## config.mk

```make
export PLATFORM = ihp-sg13g2
export DESIGN_NAME = wb_writeback
export DESIGN_NICKNAME = d
export VERILOG_FILES = /design/src/rtl/cpu_pkg.sv /design/src/rtl/load_extend.sv /design/src/rtl/wb_writeback.sv
export SDC_FILE = /design/constraint.sdc
export NUM_CORES = 1
export LEC_CHECK = 0
export BUFFER_PORTS_ARGS = -buffer_cell sg13g2_buf_2
export CAP_MARGIN = 30
export CORE_MARGIN = 24
export CORE_UTILIZATION = 48
export DETAILED_ROUTE_END_ITERATION = 8
export GPL_ROUTABILITY_DRIVEN = 0
export PLACE_DENSITY = 0.81
export SLEW_MARGIN = 10
export SYNTH_ARGS = -nofsm -noshare
export SYNTH_HDL_FRONTEND = slang
export SYNTH_SLANG_ARGS = --single-unit
```

## constraint.sdc

```tcl
create_clock -name clk -period 1.3 [get_ports clk]
set_clock_uncertainty 0.15 [all_clocks]
set_input_delay 0.325 -clock clk [delete_from_list [all_inputs] [get_ports clk]]
set_output_delay 0.325 -clock clk [all_outputs]
set_load 0.02 [all_outputs]
```

## src/rtl/cpu_pkg.sv

```systemverilog
// Shared CPU pipeline types: writeback source select, load size and
// writeback stage state encoding.
package cpu_pkg;

    typedef enum logic {
        WB_ALU  = 1'b0,
        WB_LOAD = 1'b1
    } wb_sel_t;

    // Encoding 2'b11 has no name and is handled as a word load.
    typedef enum logic [1:0] {
        LD_WORD = 2'b00,
        LD_HALF = 2'b01,
        LD_BYTE = 2'b10
    } ld_size_t;

    typedef enum logic {
        ST_IDLE      = 1'b0,
        ST_WAIT_LOAD = 1'b1
    } wb_state_t;

endpackage

```

## src/rtl/load_extend.sv

```systemverilog
// Load data lane select and sign/zero extension (purely combinational).
module load_extend
    import cpu_pkg::*;
(
    input  logic [31:0] rdata,
    input  logic [1:0]  addr,
    input  ld_size_t    size,
    input  logic        is_signed,
    output logic [31:0] result
);

    logic [15:0] half_lane;
    logic [7:0]  byte_lane;

    // Pick the addressed halfword and byte from the little-endian word.
    always_comb begin
        half_lane = addr[1] ? rdata[31:16] : rdata[15:0];
        case (addr)
            2'd0:    byte_lane = rdata[7:0];
            2'd1:    byte_lane = rdata[15:8];
            2'd2:    byte_lane = rdata[23:16];
            default: byte_lane = rdata[31:24];
        endcase
    end

    // Extend the selected lane; words (and the unused 2'b11 size) pass through.
    always_comb begin
        case (size)
            LD_HALF: result = is_signed ? {{16{half_lane[15]}}, half_lane}
                                        : {16'h0000, half_lane};
            LD_BYTE: result = is_signed ? {{24{byte_lane[7]}}, byte_lane}
                                        : {24'h000000, byte_lane};
            default: result = rdata;
        endcase
    end

endmodule

```

## src/rtl/wb_writeback.sv

```systemverilog
// Writeback stage: owns the register-file write port. ALU results are written
// the cycle after acceptance; loads wait for memory read data (bounded by a
// timeout), then are lane-selected and extended before the write.
module wb_writeback
    import cpu_pkg::*;
#(
    parameter int unsigned TIMEOUT_CYCLES = 64
) (
    input  logic        clk,
    input  logic        rst,
    input  logic        in_valid,
    output logic        in_ready,
    input  logic        in_reg_wr,
    input  logic        in_wb_sel,
    input  logic [3:0]  in_reg_dst,
    input  logic [31:0] in_alu_result,
    input  logic [1:0]  in_ld_size,
    input  logic        in_ld_signed,
    input  logic        mem_rvalid,
    input  logic [31:0] mem_rdata,
    output logic        wr,
    output logic [3:0]  wr_dst,
    output logic [31:0] wr_data,
    output logic        stall,
    output logic        err_timeout
);

    localparam int unsigned CNT_W = $clog2(TIMEOUT_CYCLES) + 1;
    localparam logic [CNT_W-1:0] CNT_LAST = CNT_W'(TIMEOUT_CYCLES - 1);

    wb_state_t        state;
    logic [CNT_W-1:0] wait_cnt;
    logic [3:0]       ld_dst;
    logic             ld_wr;
    logic [1:0]       ld_addr;
    ld_size_t         ld_size;
    logic             ld_signed;
    logic [31:0]      ld_value;

    load_extend u_load_extend (
        .rdata     (mem_rdata),
        .addr      (ld_addr),
        .size      (ld_size),
        .is_signed (ld_signed),
        .result    (ld_value)
    );

    // Handshake decodes the state register only, never the in_* inputs.
    always_comb begin
        in_ready = (state == ST_IDLE);
        stall    = (state != ST_IDLE);
    end

    // Stage FSM, pending-load context, timeout counter and registered write port.
    always_ff @(posedge clk) begin
        if (rst) begin
            state       <= ST_IDLE;
            wait_cnt    <= '0;
            ld_dst      <= '0;
            ld_wr       <= 1'b0;
            ld_addr     <= '0;
            ld_size     <= LD_WORD;
            ld_signed   <= 1'b0;
            wr          <= 1'b0;
            wr_dst      <= '0;
            wr_data     <= '0;
            err_timeout <= 1'b0;
        end else begin
            wr          <= 1'b0;
            err_timeout <= 1'b0;
            case (state)
                ST_IDLE: begin
                    if (in_valid) begin
                        if (wb_sel_t'(in_wb_sel) == WB_LOAD) begin
                            ld_dst    <= in_reg_dst;
                            ld_wr     <= in_reg_wr;
                            ld_addr   <= in_alu_result[1:0];
                            ld_size   <= ld_size_t'(in_ld_size);
                            ld_signed <= in_ld_signed;
                            wait_cnt  <= '0;
                            state     <= ST_WAIT_LOAD;
                        end else begin
                            wr <= in_reg_wr;
                            if (in_reg_wr) begin
                                wr_dst  <= in_reg_dst;
                                wr_data <= in_alu_result;
                            end
                        end
                    end
                end
                default: begin
                    // Read data wins over the timeout in the same cycle.
                    if (mem_rvalid) begin
                        wr    <= ld_wr;
                        state <= ST_IDLE;
                        if (ld_wr) begin
                            wr_dst  <= ld_dst;
                            wr_data <= ld_value;
                        end
                    end else if (wait_cnt == CNT_LAST) begin
                        err_timeout <= 1'b1;
                        state       <= ST_IDLE;
                    end else begin
                        wait_cnt <= wait_cnt + CNT_W'(1);
                    end
                end
            endcase
        end
    end

endmodule

```

# Word-level counts from Yosys, hierarchy flattened
# Cells that the tools add are included.
# W data, S select, Z words.
[totals]
output_inout_bits = 40
in_bits = 77
elab_cells = 63
ff_bits = 56
[op_classes]
mux = 32
n_eq_ne = 10
n_addsub = 1
n_reduce_logical = 8
bitwise = 1
[ops]
columns = ["operator", "count"]
rows = [
  ["$mux W32", 8],
  ["$pmux W32 S2", 1],
  ["$mux W7", 5],
  ["$mux W4", 6],
  ["$pmux W8 S3", 1],
  ["$mux W16", 1],
  ["$mux W1", 10],
  ["$add A7 B1 Y7 const B", 1],
  ["$eq A7 B6 Y1 const B", 1],
  ["$ne A2 B2 Y1 const B", 3],
  ["$reduce_bool A2 Y1", 3],
  ["$reduce_and A5 Y1", 1],
  ["$eq A2 B1 Y1 const B", 2],
  ["$eq A2 B2 Y1 const B", 2],
  ["$ne A2 B1 Y1 const B", 2],
  ["$reduce_and A4 Y1", 1],
  ["$reduce_and A3 Y1", 1],
  ["$reduce_or A3 Y1", 1],
  ["$logic_not A2 Y1", 1],
  ["$not A1 Y1", 1],
]

# Longest topological paths before layout
# Gate-level depths: netlist of the first run.
[depth]
word_depth = 7
depth_mapped = 9
depth_no_buf = 5

# Modules after synthesis
# A second synthesis of the first run with hierarchy kept.
[unflattened]
cells_unflattened = 462
area_unflattened_um2 = 6629.3
[modules_own_cells]
columns = ["module", "area_each_um2", "instances", "seq_area_each_um2", "cells_each"]
rows = [
  ["wb_writeback", 5201.8, 1, 2743.4, 305],
  ["load_extend", 1427.6, 1, 0.0, 157],
]

# Worst setup path before layout of the first run
# No wires, ideal clock.
[synth_path]
path_type = "register to register"
from = "reg ld_size[1]"
to = "reg wr_data[24]"
required_ns = 1.012
stages_incl_launch_ff = 10
synth_period_minus_slack_ns = 1.259
path_slack_ns = 0.041
setup_ns = 0.138
path_buffers = 4
arrival_ns = 0.971
cell_sequence = "dfrbpq_1 buf_16 nor2b_2 buf_8 nand3_1 nand4_1 o21ai_1 buf_4 buf_16 a221oi_1"
[synth_via]
elab_chain_cells = 5
word_cells_on_any_way = 6
cone_classes = "eq/ne: 2; mux: 4"
[synth_rtl]
columns = ["element", "line_no", "source"]
rows = [
  ["start, declared", "wb_writeback.sv:36", "ld_size_t ld_size;"],
  ["start signal, assigned", "wb_writeback.sv:78", "ld_size <= ld_size_t'(in_ld_size);"],
  ["$eq A2 B2 Y1 / $eq A2 B1 Y1 (equally long branches)", "load_extend.sv:28", "case (size)"],
  ["$pmux W32 S2 (*)", "load_extend.sv:28", ""],
  ["$mux W32 (*)", "wb_writeback.sv:96", "if (ld_wr) begin"],
  ["$mux W32 (*)", "wb_writeback.sv:93", "if (mem_rvalid) begin"],
  ["$mux W32 (*)", "wb_writeback.sv:71", "case (state)"],
  ["end signal, assigned", "wb_writeback.sv:86", "wr_data <= in_alu_result;"],
  ["end signal, assigned", "wb_writeback.sv:98", "wr_data <= ld_value;"],
  ["end, declared", "wb_writeback.sv:23", "output logic [31:0] wr_data,"],
]
# Every way passes the cells marked *; elsewhere a longest branch is shown, timed or not. The select of a mux whose other input is x is not followed.
# A chain may end at the register's enable or synchronous reset.

# Worst setup path in the final report of the first run
[layout_path]
from = "reg ld_addr[0]"
to = "reg wr_data[25]"
[layout_via]
elab_chain_cells = 7
word_cells_on_any_way = 9
cone_classes = "eq/ne: 2; mux: 6; reduce/logical: 1"
[layout_rtl]
columns = ["element", "line_no", "source"]
rows = [
  ["start, declared", "wb_writeback.sv:35", "logic [1:0] ld_addr;"],
  ["start signal, assigned", "wb_writeback.sv:77", "ld_addr <= in_alu_result[1:0];"],
  ["$eq A2 B2 Y1 (tied with other cells)", "load_extend.sv:18", "case (addr)"],
  ["$pmux W8 S3 (*)", "load_extend.sv:18", ""],
  ["$mux W32 (*)", "load_extend.sv:31", "LD_BYTE: result = is_signed ? {{24{byte_lane[7]}}, byte_lane}"],
  ["$pmux W32 S2 (*)", "load_extend.sv:28", ""],
  ["$mux W32 (*)", "wb_writeback.sv:96", ""],
  ["$mux W32 (*)", "wb_writeback.sv:93", ""],
  ["$mux W32 (*)", "wb_writeback.sv:71", ""],
]
# Marks and branches as above.

==> run_summary.xml, run 1 <==
<?xml version="1.0" encoding="UTF-8"?>
<metrics>
  <group name="global_route">
    <metric name="grt.total_usage" unit="%">8.824</metric>
    <metric name="globalRouteOverflowTotal" unit="">0</metric>
    <metric name="grt_antenna_before_repair" unit="">0</metric>
    <metric name="number_of_global_route_vias_before_repair" unit="">3966</metric>
    <metric name="grt_max_degree" unit="">9</metric>
    <metric name="grt_pass1_wl" unit="um">26810</metric>
  </group>
  <group name="placement">
    <metric name="post-dp-hpwl" unit="um">14850</metric>
    <metric name="placed_cells" unit="">660</metric>
    <metric name="post_place_setup_slack" unit="ps">-161.7</metric>
    <metric name="portBuffers" unit="">116</metric>
  </group>
  <group name="final_layout">
    <metric name="finish.net_count" unit="">751</metric>
    <metric name="leading_cell_type_in_the_layout_fill_and_taps_excluded" unit="">sg13g2_buf_2</metric>
    <metric name="final_standard_cell_count_with_taps_included_and_fillers_excluded" unit="">672</metric>
    <metric name="flow.area_growth_from_synthesis" unit="%">32.10</metric>
    <metric name="final_layout_size_suffix_gt1_share" unit="%">26.49</metric>
    <metric name="n_antenna_cell" unit="">0</metric>
    <metric name="most_used_cells_in_the_layout_excluding_fill_and_tap_cells" unit="">sg13g2_buf_2 (132), sg13g2_nand2_1 (78), sg13g2_tiehi (56)</metric>
    <metric name="final_core_util" unit="%">65.14</metric>
  </group>
  <group name="die">
    <metric name="floorplan.core_area" unit="um^2">13170</metric>
    <metric name="die_h" unit="um">164.3</metric>
    <metric name="rows" unit="">30</metric>
    <metric name="tap_cells" unit="">0</metric>
    <metric name="die_footprint" unit="um^2">27000</metric>
    <metric name="initial_utilization" unit="%">49.31</metric>
    <metric name="i_o_pins" unit="">117</metric>
    <metric name="floorplan.die.width" unit="um">164.3</metric>
  </group>
  <group name="detailed_routing">
    <metric name="ant_nets" unit="">0</metric>
    <metric name="firstDrtPassIters" unit="">5</metric>
    <metric name="route.detailed.wl_per_inst" unit="um">26.31</metric>
    <metric name="route.detailed.drc" unit="">0</metric>
    <metric name="vias" unit="">3920</metric>
    <metric name="routed_via_density" unit="">5.833</metric>
    <metric name="route.final.wire_length" unit="um">17680</metric>
    <metric name="drtIter0Drc" unit="">352</metric>
  </group>
  <group name="yosys">
    <metric name="yosys-top-cells-area" unit="">sg13g2_dfrbpq_1 (42%), sg13g2_nand2_1 (8.7%), sg13g2_a21oi_1 (5.9%)</metric>
    <metric name="post_synth.cell_area_avg" unit="um^2">14.63</metric>
    <metric name="ys_ff_latch" unit="">56</metric>
    <metric name="synth_cell_types" unit="">31</metric>
    <metric name="ys_warn_count" unit="">1</metric>
    <metric name="synth_largest_area_cell" unit="">sg13g2_dfrbpq_1</metric>
    <metric name="synth_top_cell_area_share" unit="%">42.24</metric>
    <metric name="cell_count_after_synthesis" unit="">444</metric>
    <metric name="seq_area_frac_synth" unit="%">42.24</metric>
    <metric name="synthesis.area" unit="um^2">6496</metric>
  </group>
  <group name="timing">
    <metric name="number_of_max_fanout_violations_in_the_final_report" unit="">0</metric>
    <metric name="timing_hold_violations_final" unit="">0</metric>
    <metric name="slew_viol_final" unit="">0</metric>
    <metric name="measured_slew_at_the_worst_slew_check_pin" unit="ps">229.4</metric>
    <metric name="rsz0062_at_grt" unit="">yes</metric>
    <metric name="max-slew-margin-rel" unit="%">90.85</metric>
    <metric name="post-route-min-period" unit="ps">1273</metric>
    <metric name="number_of_endpoints_failing_setup_at_the_final_stage" unit="">0</metric>
    <metric name="min_period_over_period" unit="%">97.92</metric>
    <metric name="final_critical_path_setup_slack" unit="ps">27.03</metric>
    <metric name="timing.hold.ws" unit="ps">105.7</metric>
    <metric name="achievable-frequency" unit="GHz">0.7856</metric>
  </group>
  <group name="hold_path">
    <metric name="worstHoldPathType" unit="">in2reg</metric>
    <metric name="timing.hold.worst_path_depth" unit="">3</metric>
  </group>
  <group name="clocking">
    <metric name="cts_htree_levels" unit="">3</metric>
    <metric name="cts.hold.buffers_added" unit="">0</metric>
    <metric name="ctsRootBufferMaster" unit="">sg13g2_buf_4</metric>
    <metric name="clk_pin_slew_worst_paths" unit="ps">50</metric>
    <metric name="cts_tree" unit="">done</metric>
    <metric name="numCtsBuffers" unit="">9</metric>
    <metric name="clk-insertion-delay-late" unit="ps">240</metric>
    <metric name="ctsLongestPathBuffers" unit="">2</metric>
    <metric name="clock_sink_count" unit="">56</metric>
  </group>
  <group name="worst_setup_path">
    <metric name="critical_path_class" unit="">reg2reg</metric>
    <metric name="worstPathArrival" unit="ps">1240</metric>
    <metric name="critical-path-slowest-cell" unit="">sg13g2_dfrbpq_2</metric>
    <metric name="cp.required" unit="ps">1260</metric>
    <metric name="timing.critical_path.slowest_cell_delay" unit="ps">230</metric>
    <metric name="r2r_cells" unit="">6</metric>
    <metric name="endpoint_kind" unit="">flop</metric>
    <metric name="worst_path_cell_chain" unit="">mux2_2, nand3_1, nand4_1, o21ai_1, buf_2, a221oi_1</metric>
    <metric name="crit_path_start_kind" unit="">flop</metric>
    <metric name="critPathMaxFanout" unit="">6</metric>
  </group>
  <group name="outcome">
    <metric name="status" unit="">finished, final reports clean</metric>
  </group>
  <group name="job">
    <metric name="maxCapViolations" unit="">0</metric>
  </group>
  <group name="power_and_ir_drop">
    <metric name="power.ir.vdd_worst" unit="V">0.007699</metric>
    <metric name="cellLeakagePower" unit="nW">329.6</metric>
    <metric name="power_density" unit="nW/um^2">422.2</metric>
  </group>
</metrics>
## cell usage after synthesis (all sizes together)
| library cell | count |
|---|---|
| a21oi | 42 |
| nand2b | 5 |
| nand4 | 6 |
| nor2b | 9 |
| or2 | 1 |
| nor3 | 12 |
| nand3 | 30 |
| tiehi | 1 |
| and3 | 1 |
| nand2 | 78 |
| dfrbpq | 56 |
| and4 | 2 |
| nand3b | 2 |
| a221oi | 22 |
| a22oi | 26 |
| xnor2 | 1 |
| nor4 | 1 |
| or3 | 1 |
| inv | 19 |
| o21ai | 40 |
| buf | 43 |
| and2 | 6 |
| mux2 | 15 |
| nor2 | 25 |
## worst paths after layout
path | from | to | slack (ps)
worst max-delay path | ld_addr[0] | wr_data[25] | 30
worst min register to register | wr_data[1] | wr_data[1] | 150
worst max register to register | ld_addr[0] | wr_data[25] | 30
worst min-delay path | in_ld_size[0] | ld_size[0] | 110
## state kept, by name, summed over array words and instances, names as in the netlist
name / count
ld_wr: 1
ld_addr: 2
wait_cnt: 7
ld_dst: 4
wr_data: 32
stall: 1
ld_signed: 1
wr: 1
ld_size: 2
wr_dst: 4
err_timeout: 1
## cell type report
class | instances | area (um^2)
multi-input cells | 325 | 3133
clock buffers | 9 | 130.6
repair buffers | 207 | 2052
flip-flops and latches | 56 | 2752
inverters | 19 | 105.2
tie cells | 56 | 406.4
fillers | 710 | 4592
## cells by family after synthesis
kind of cell,Yosys count,share of synthesized area (%)
AO/OA/AOI/OAI,130,20.71
other,1,0.1117
XOR/XNOR,1,0.2235
buffers and inverters,62,9.555
multiplexers,15,4.219
flip-flops,56,42.24
AND/OR/NAND/NOR,179,22.94
## worst max-delay path: cells and delay by family (launching register included)
| kind | cells | cell delay (ps) |
|---|---|---|
| simple gates | 2 | 180 |
| flops | 1 | 230 |
| buf+inv | 1 | 170 |
| mux | 1 | 200 |
| compound gates | 2 | 210 |
## report_power, final
group / internal (mW) / switching, mW
clock network: 0.256 / 0.375
logic: 0.260 / 0.303
registers: 2.40 / 0.0296
## timing repair
item,in CTS,in global routing
resized for setup,15,13
pin swaps,0,14
setup buffers,0,3
endpoints found under the hold margin,0,0
setup endpoints to repair,25,29
## per-layer routing
layer / vias to the layer above / routed length [um] / global-route usage (%)
Metal4: 0 / 947 / 0.1016
Metal5: - / 0 / 0
Metal2: 1740 / 9205 / 23.13
Metal3: 166 / 7528 / 13.22
Metal1: 2014 / - / -
## stage by stage
step / instance area, um^2 / power (mW) / TNS, ps
3_3_place_gp: 8315 / 2.975 / -2773
6_report: 8580 / 3.622 / 0
4_1_cts: 8504 / 3.626 / 0
5_1_grt: 8580 / 3.753 / -123.3
2_1_floorplan: 6895 / 2.753 / 0
3_5_place_dp: 8315 / 2.996 / -3674
No activity file was read; power rests on OpenSTA's default activity.
==> inputs of run 2 (changes only) <==
--- a/config.mk
+++ b/config.mk
@@ -7,12 +7,14 @@
 export LEC_CHECK = 0
 export BUFFER_PORTS_ARGS = -buffer_cell sg13g2_buf_2
 export CAP_MARGIN = 30
+export CELL_PAD_IN_SITES_DETAIL_PLACEMENT = 2
+export CELL_PAD_IN_SITES_GLOBAL_PLACEMENT = 2
 export CORE_MARGIN = 24
-export CORE_UTILIZATION = 48
+export CORE_UTILIZATION = 30
 export DETAILED_ROUTE_END_ITERATION = 8
 export GPL_ROUTABILITY_DRIVEN = 0
-export PLACE_DENSITY = 0.81
-export SLEW_MARGIN = 10
+export PLACE_DENSITY = 0.82
+export SLEW_MARGIN = 15
 export SYNTH_ARGS = -nofsm -noshare
 export SYNTH_HDL_FRONTEND = slang
 export SYNTH_SLANG_ARGS = --single-unit
==> run 2 against run 1 <==
Clock power rose by 50%. Critical endpoint is now wr_data[5]. Sequential power about the same. Core utilization shrank 23 points. Largest power group unchanged. Critical path type unchanged.
==> run_summary.xml, run 2 (synthesis gave the netlist of run 1 again) <==
<?xml version="1.0" encoding="UTF-8"?>
<metrics>
  <group name="detailed_routing">
    <metric name="vias" unit="">3989</metric>
    <metric name="drtIter0Drc" unit="">260</metric>
    <metric name="route.final.wire_length" unit="um">21720</metric>
    <metric name="metal2Wirelength" unit="um">11870</metric>
    <metric name="routed_via_density" unit="">5.823</metric>
    <metric name="ant_nets" unit="">0</metric>
    <metric name="route.detailed.wl_per_inst" unit="um">31.70</metric>
    <metric name="metal3_wirelength" unit="um">9252</metric>
    <metric name="route.detailed.drc" unit="">0</metric>
    <metric name="wl_metal4" unit="um">592</metric>
    <metric name="firstDrtPassIters" unit="">5</metric>
  </group>
  <group name="worst_setup_path">
    <metric name="worst_path_cell_chain" unit="">nor2b_2, buf_1, a22oi_1, a221oi_1, a221oi_1</metric>
    <metric name="crit_top_cell" unit="">sg13g2_a221oi_1</metric>
    <metric name="critical-path-slowest-cell" unit="">sg13g2_a221oi_1</metric>
    <metric name="timing.critical_path.slowest_cell_delay" unit="ps">250</metric>
    <metric name="cp.required" unit="ps">1200</metric>
    <metric name="critPathTopFamily" unit="">compound AO/OA/AOI/OAI gates</metric>
    <metric name="critical_path_class" unit="">reg2reg</metric>
    <metric name="endpoint_kind" unit="">flop</metric>
    <metric name="worstPathArrival" unit="ps">1180</metric>
    <metric name="crit_path_start_kind" unit="">flop</metric>
    <metric name="cp.buffers_inverters" unit="">1</metric>
    <metric name="critPathMaxFanout" unit="">5</metric>
  </group>
  <group name="timing">
    <metric name="measured_slew_at_the_worst_slew_check_pin" unit="ps">212.5</metric>
    <metric name="number_of_max_fanout_violations_in_the_final_report" unit="">0</metric>
    <metric name="post-route-min-period" unit="ps">1285</metric>
    <metric name="achievable-frequency" unit="GHz">0.7785</metric>
    <metric name="number_of_endpoints_failing_setup_at_the_final_stage" unit="">0</metric>
    <metric name="rsz0062_at_grt" unit="">yes</metric>
    <metric name="max-slew-margin-rel" unit="%">91.52</metric>
    <metric name="final_critical_path_setup_slack" unit="ps">15.42</metric>
    <metric name="slew_viol_final" unit="">0</metric>
    <metric name="timing_hold_violations_final" unit="">0</metric>
    <metric name="min_period_over_period" unit="%">98.81</metric>
  </group>
  <group name="placement">
    <metric name="post_place_setup_slack" unit="ps">-203.2</metric>
    <metric name="portBuffers" unit="">116</metric>
    <metric name="place_area" unit="um^2">8363</metric>
    <metric name="placed_cells" unit="">665</metric>
    <metric name="post-dp-hpwl" unit="um">17910</metric>
  </group>
  <group name="final_layout">
    <metric name="most_used_cells_in_the_layout_excluding_fill_and_tap_cells" unit="">sg13g2_buf_2 (135), sg13g2_nand2_1 (78), sg13g2_buf_1 (64)</metric>
    <metric name="final_standard_cell_count_with_taps_included_and_fillers_excluded" unit="">685</metric>
    <metric name="top_reg_by_flops" unit="">wr_data</metric>
    <metric name="finish.instance_area" unit="um^2">8798</metric>
    <metric name="n_fill_cell" unit="">1512</metric>
    <metric name="final_layout_size_suffix_gt1_share" unit="%">26.42</metric>
    <metric name="multiInputGateArea" unit="um^2">3144</metric>
    <metric name="leading_cell_type_in_the_layout_fill_and_taps_excluded" unit="">sg13g2_buf_2</metric>
    <metric name="finish.net_count" unit="">764</metric>
    <metric name="flow.area_growth_from_synthesis" unit="%">35.45</metric>
    <metric name="largest_register_ff_count" unit="">32</metric>
    <metric name="n_antenna_cell" unit="">0</metric>
    <metric name="biggestRegsByFlops" unit="">wr_data (32), wait_cnt (7)</metric>
    <metric name="regArea" unit="um^2">2751</metric>
  </group>
  <group name="job">
    <metric name="maxCapViolations" unit="">0</metric>
  </group>
  <group name="clocking">
    <metric name="cts.hold.buffers_added" unit="">0</metric>
    <metric name="numCtsBuffers" unit="">9</metric>
    <metric name="cts_tree" unit="">done</metric>
    <metric name="ctsLongestPathBuffers" unit="">2</metric>
    <metric name="clk-insertion-delay-late" unit="ps">180</metric>
    <metric name="ctsRootBufferMaster" unit="">sg13g2_buf_8</metric>
    <metric name="cts_htree_levels" unit="">3</metric>
    <metric name="clock_sink_count" unit="">56</metric>
    <metric name="clk_pin_slew_worst_paths" unit="ps">30</metric>
  </group>
  <group name="global_route">
    <metric name="grt_antenna_before_repair" unit="">0</metric>
    <metric name="grt_pass1_wl" unit="um">32230</metric>
    <metric name="globalRouteOverflowTotal" unit="">0</metric>
    <metric name="grt_max_degree" unit="">9</metric>
    <metric name="grt.total_usage" unit="%">7.378</metric>
    <metric name="number_of_global_route_vias_before_repair" unit="">4435</metric>
  </group>
  <group name="power_and_ir_drop">
    <metric name="power.ir.vdd_worst" unit="V">0.01662</metric>
    <metric name="report.power.total" unit="mW">3.978</metric>
    <metric name="power_density" unit="nW/um^2">452.2</metric>
    <metric name="cellLeakagePower" unit="nW">785.6</metric>
  </group>
  <group name="outcome">
    <metric name="status" unit="">finished, final reports clean</metric>
  </group>
  <group name="die">
    <metric name="floorplan.die.width" unit="um">195.1</metric>
    <metric name="rows" unit="">38</metric>
    <metric name="die_h" unit="um">195.1</metric>
    <metric name="tap_cells" unit="">0</metric>
    <metric name="initial_utilization" unit="%">30.79</metric>
    <metric name="floorplan.core_area" unit="um^2">21100</metric>
    <metric name="die_footprint" unit="um^2">38080</metric>
    <metric name="i_o_pins" unit="">117</metric>
  </group>
  <group name="hold_path">
    <metric name="worstHoldPathType" unit="">reg2reg</metric>
  </group>
</metrics>
-- run 2: area by class of cell --
class                   count  share of cell area [%]
multi-input cells         325                   35.74
flip-flops and latches     56                   31.26
repair buffers            220                   24.75
tie cells                  56                   4.620
clock buffers               9                   2.413
inverters                  19                   1.217
-- run 2: tightest hold or removal path, delay by kind of cell, from the launching register on --
| kind | cells | cell delay (ps) |
|---|---|---|
| and+or+nand+nor | 1 | 40 |
| DFF | 1 | 180 |
| AOI/OAI and AO/OA | 1 | 50 |
-- run 2: final timing paths --
check / startpoint / to / slack [ps] / cells past startpoint
worst max-delay path: ld_size[1] / wr_data[5] / 20 / 5
worst min register to register: wr_data[13] / wr_data[13] / 140 / 2
worst min-delay path: wr_data[13] / wr_data[13] / 140 / 2
worst max register to register: ld_size[1] / wr_data[5] / 20 / 5
-- run 2: routing by layer --
metal / track usage, % / vias up / share of wire [%]
Metal3: 11.42 / 96 / 43
Metal2: 18.83 / 1847 / 55
Metal4: 0.09191 / 0 / 2.7
Metal5: 0 / - / 0
Metal1: - / 2046 / -
-- run 2: power breakdown --
group          internal (mW)  switching (mW)  total (mW)
sequential              2.41          0.0291        2.44
clock                  0.510           0.434       0.945
combinational          0.265           0.330       0.595
total                   3.19           0.792        3.98
-- run 2: repair_timing --
item | CTS | global route
pin swaps | 2 | 19
gates resized for setup | 9 | 21
cloned | 0 | 0
setup endpoints to repair | 24 | 34
setup buffers | 4 | 7
-- run 2: through the flow --
stage	utilization, %	hold WS (ps)	setup TNS, ps
2_1_floorplan	-	123.0	0
3_3_place_gp	39.64	133.0	-4017
3_5_place_dp	39.64	139.7	-4722
4_1_cts	40.98	150.2	0
5_1_grt	41.70	160.4	-714.5
6_report	41.70	143.6	0
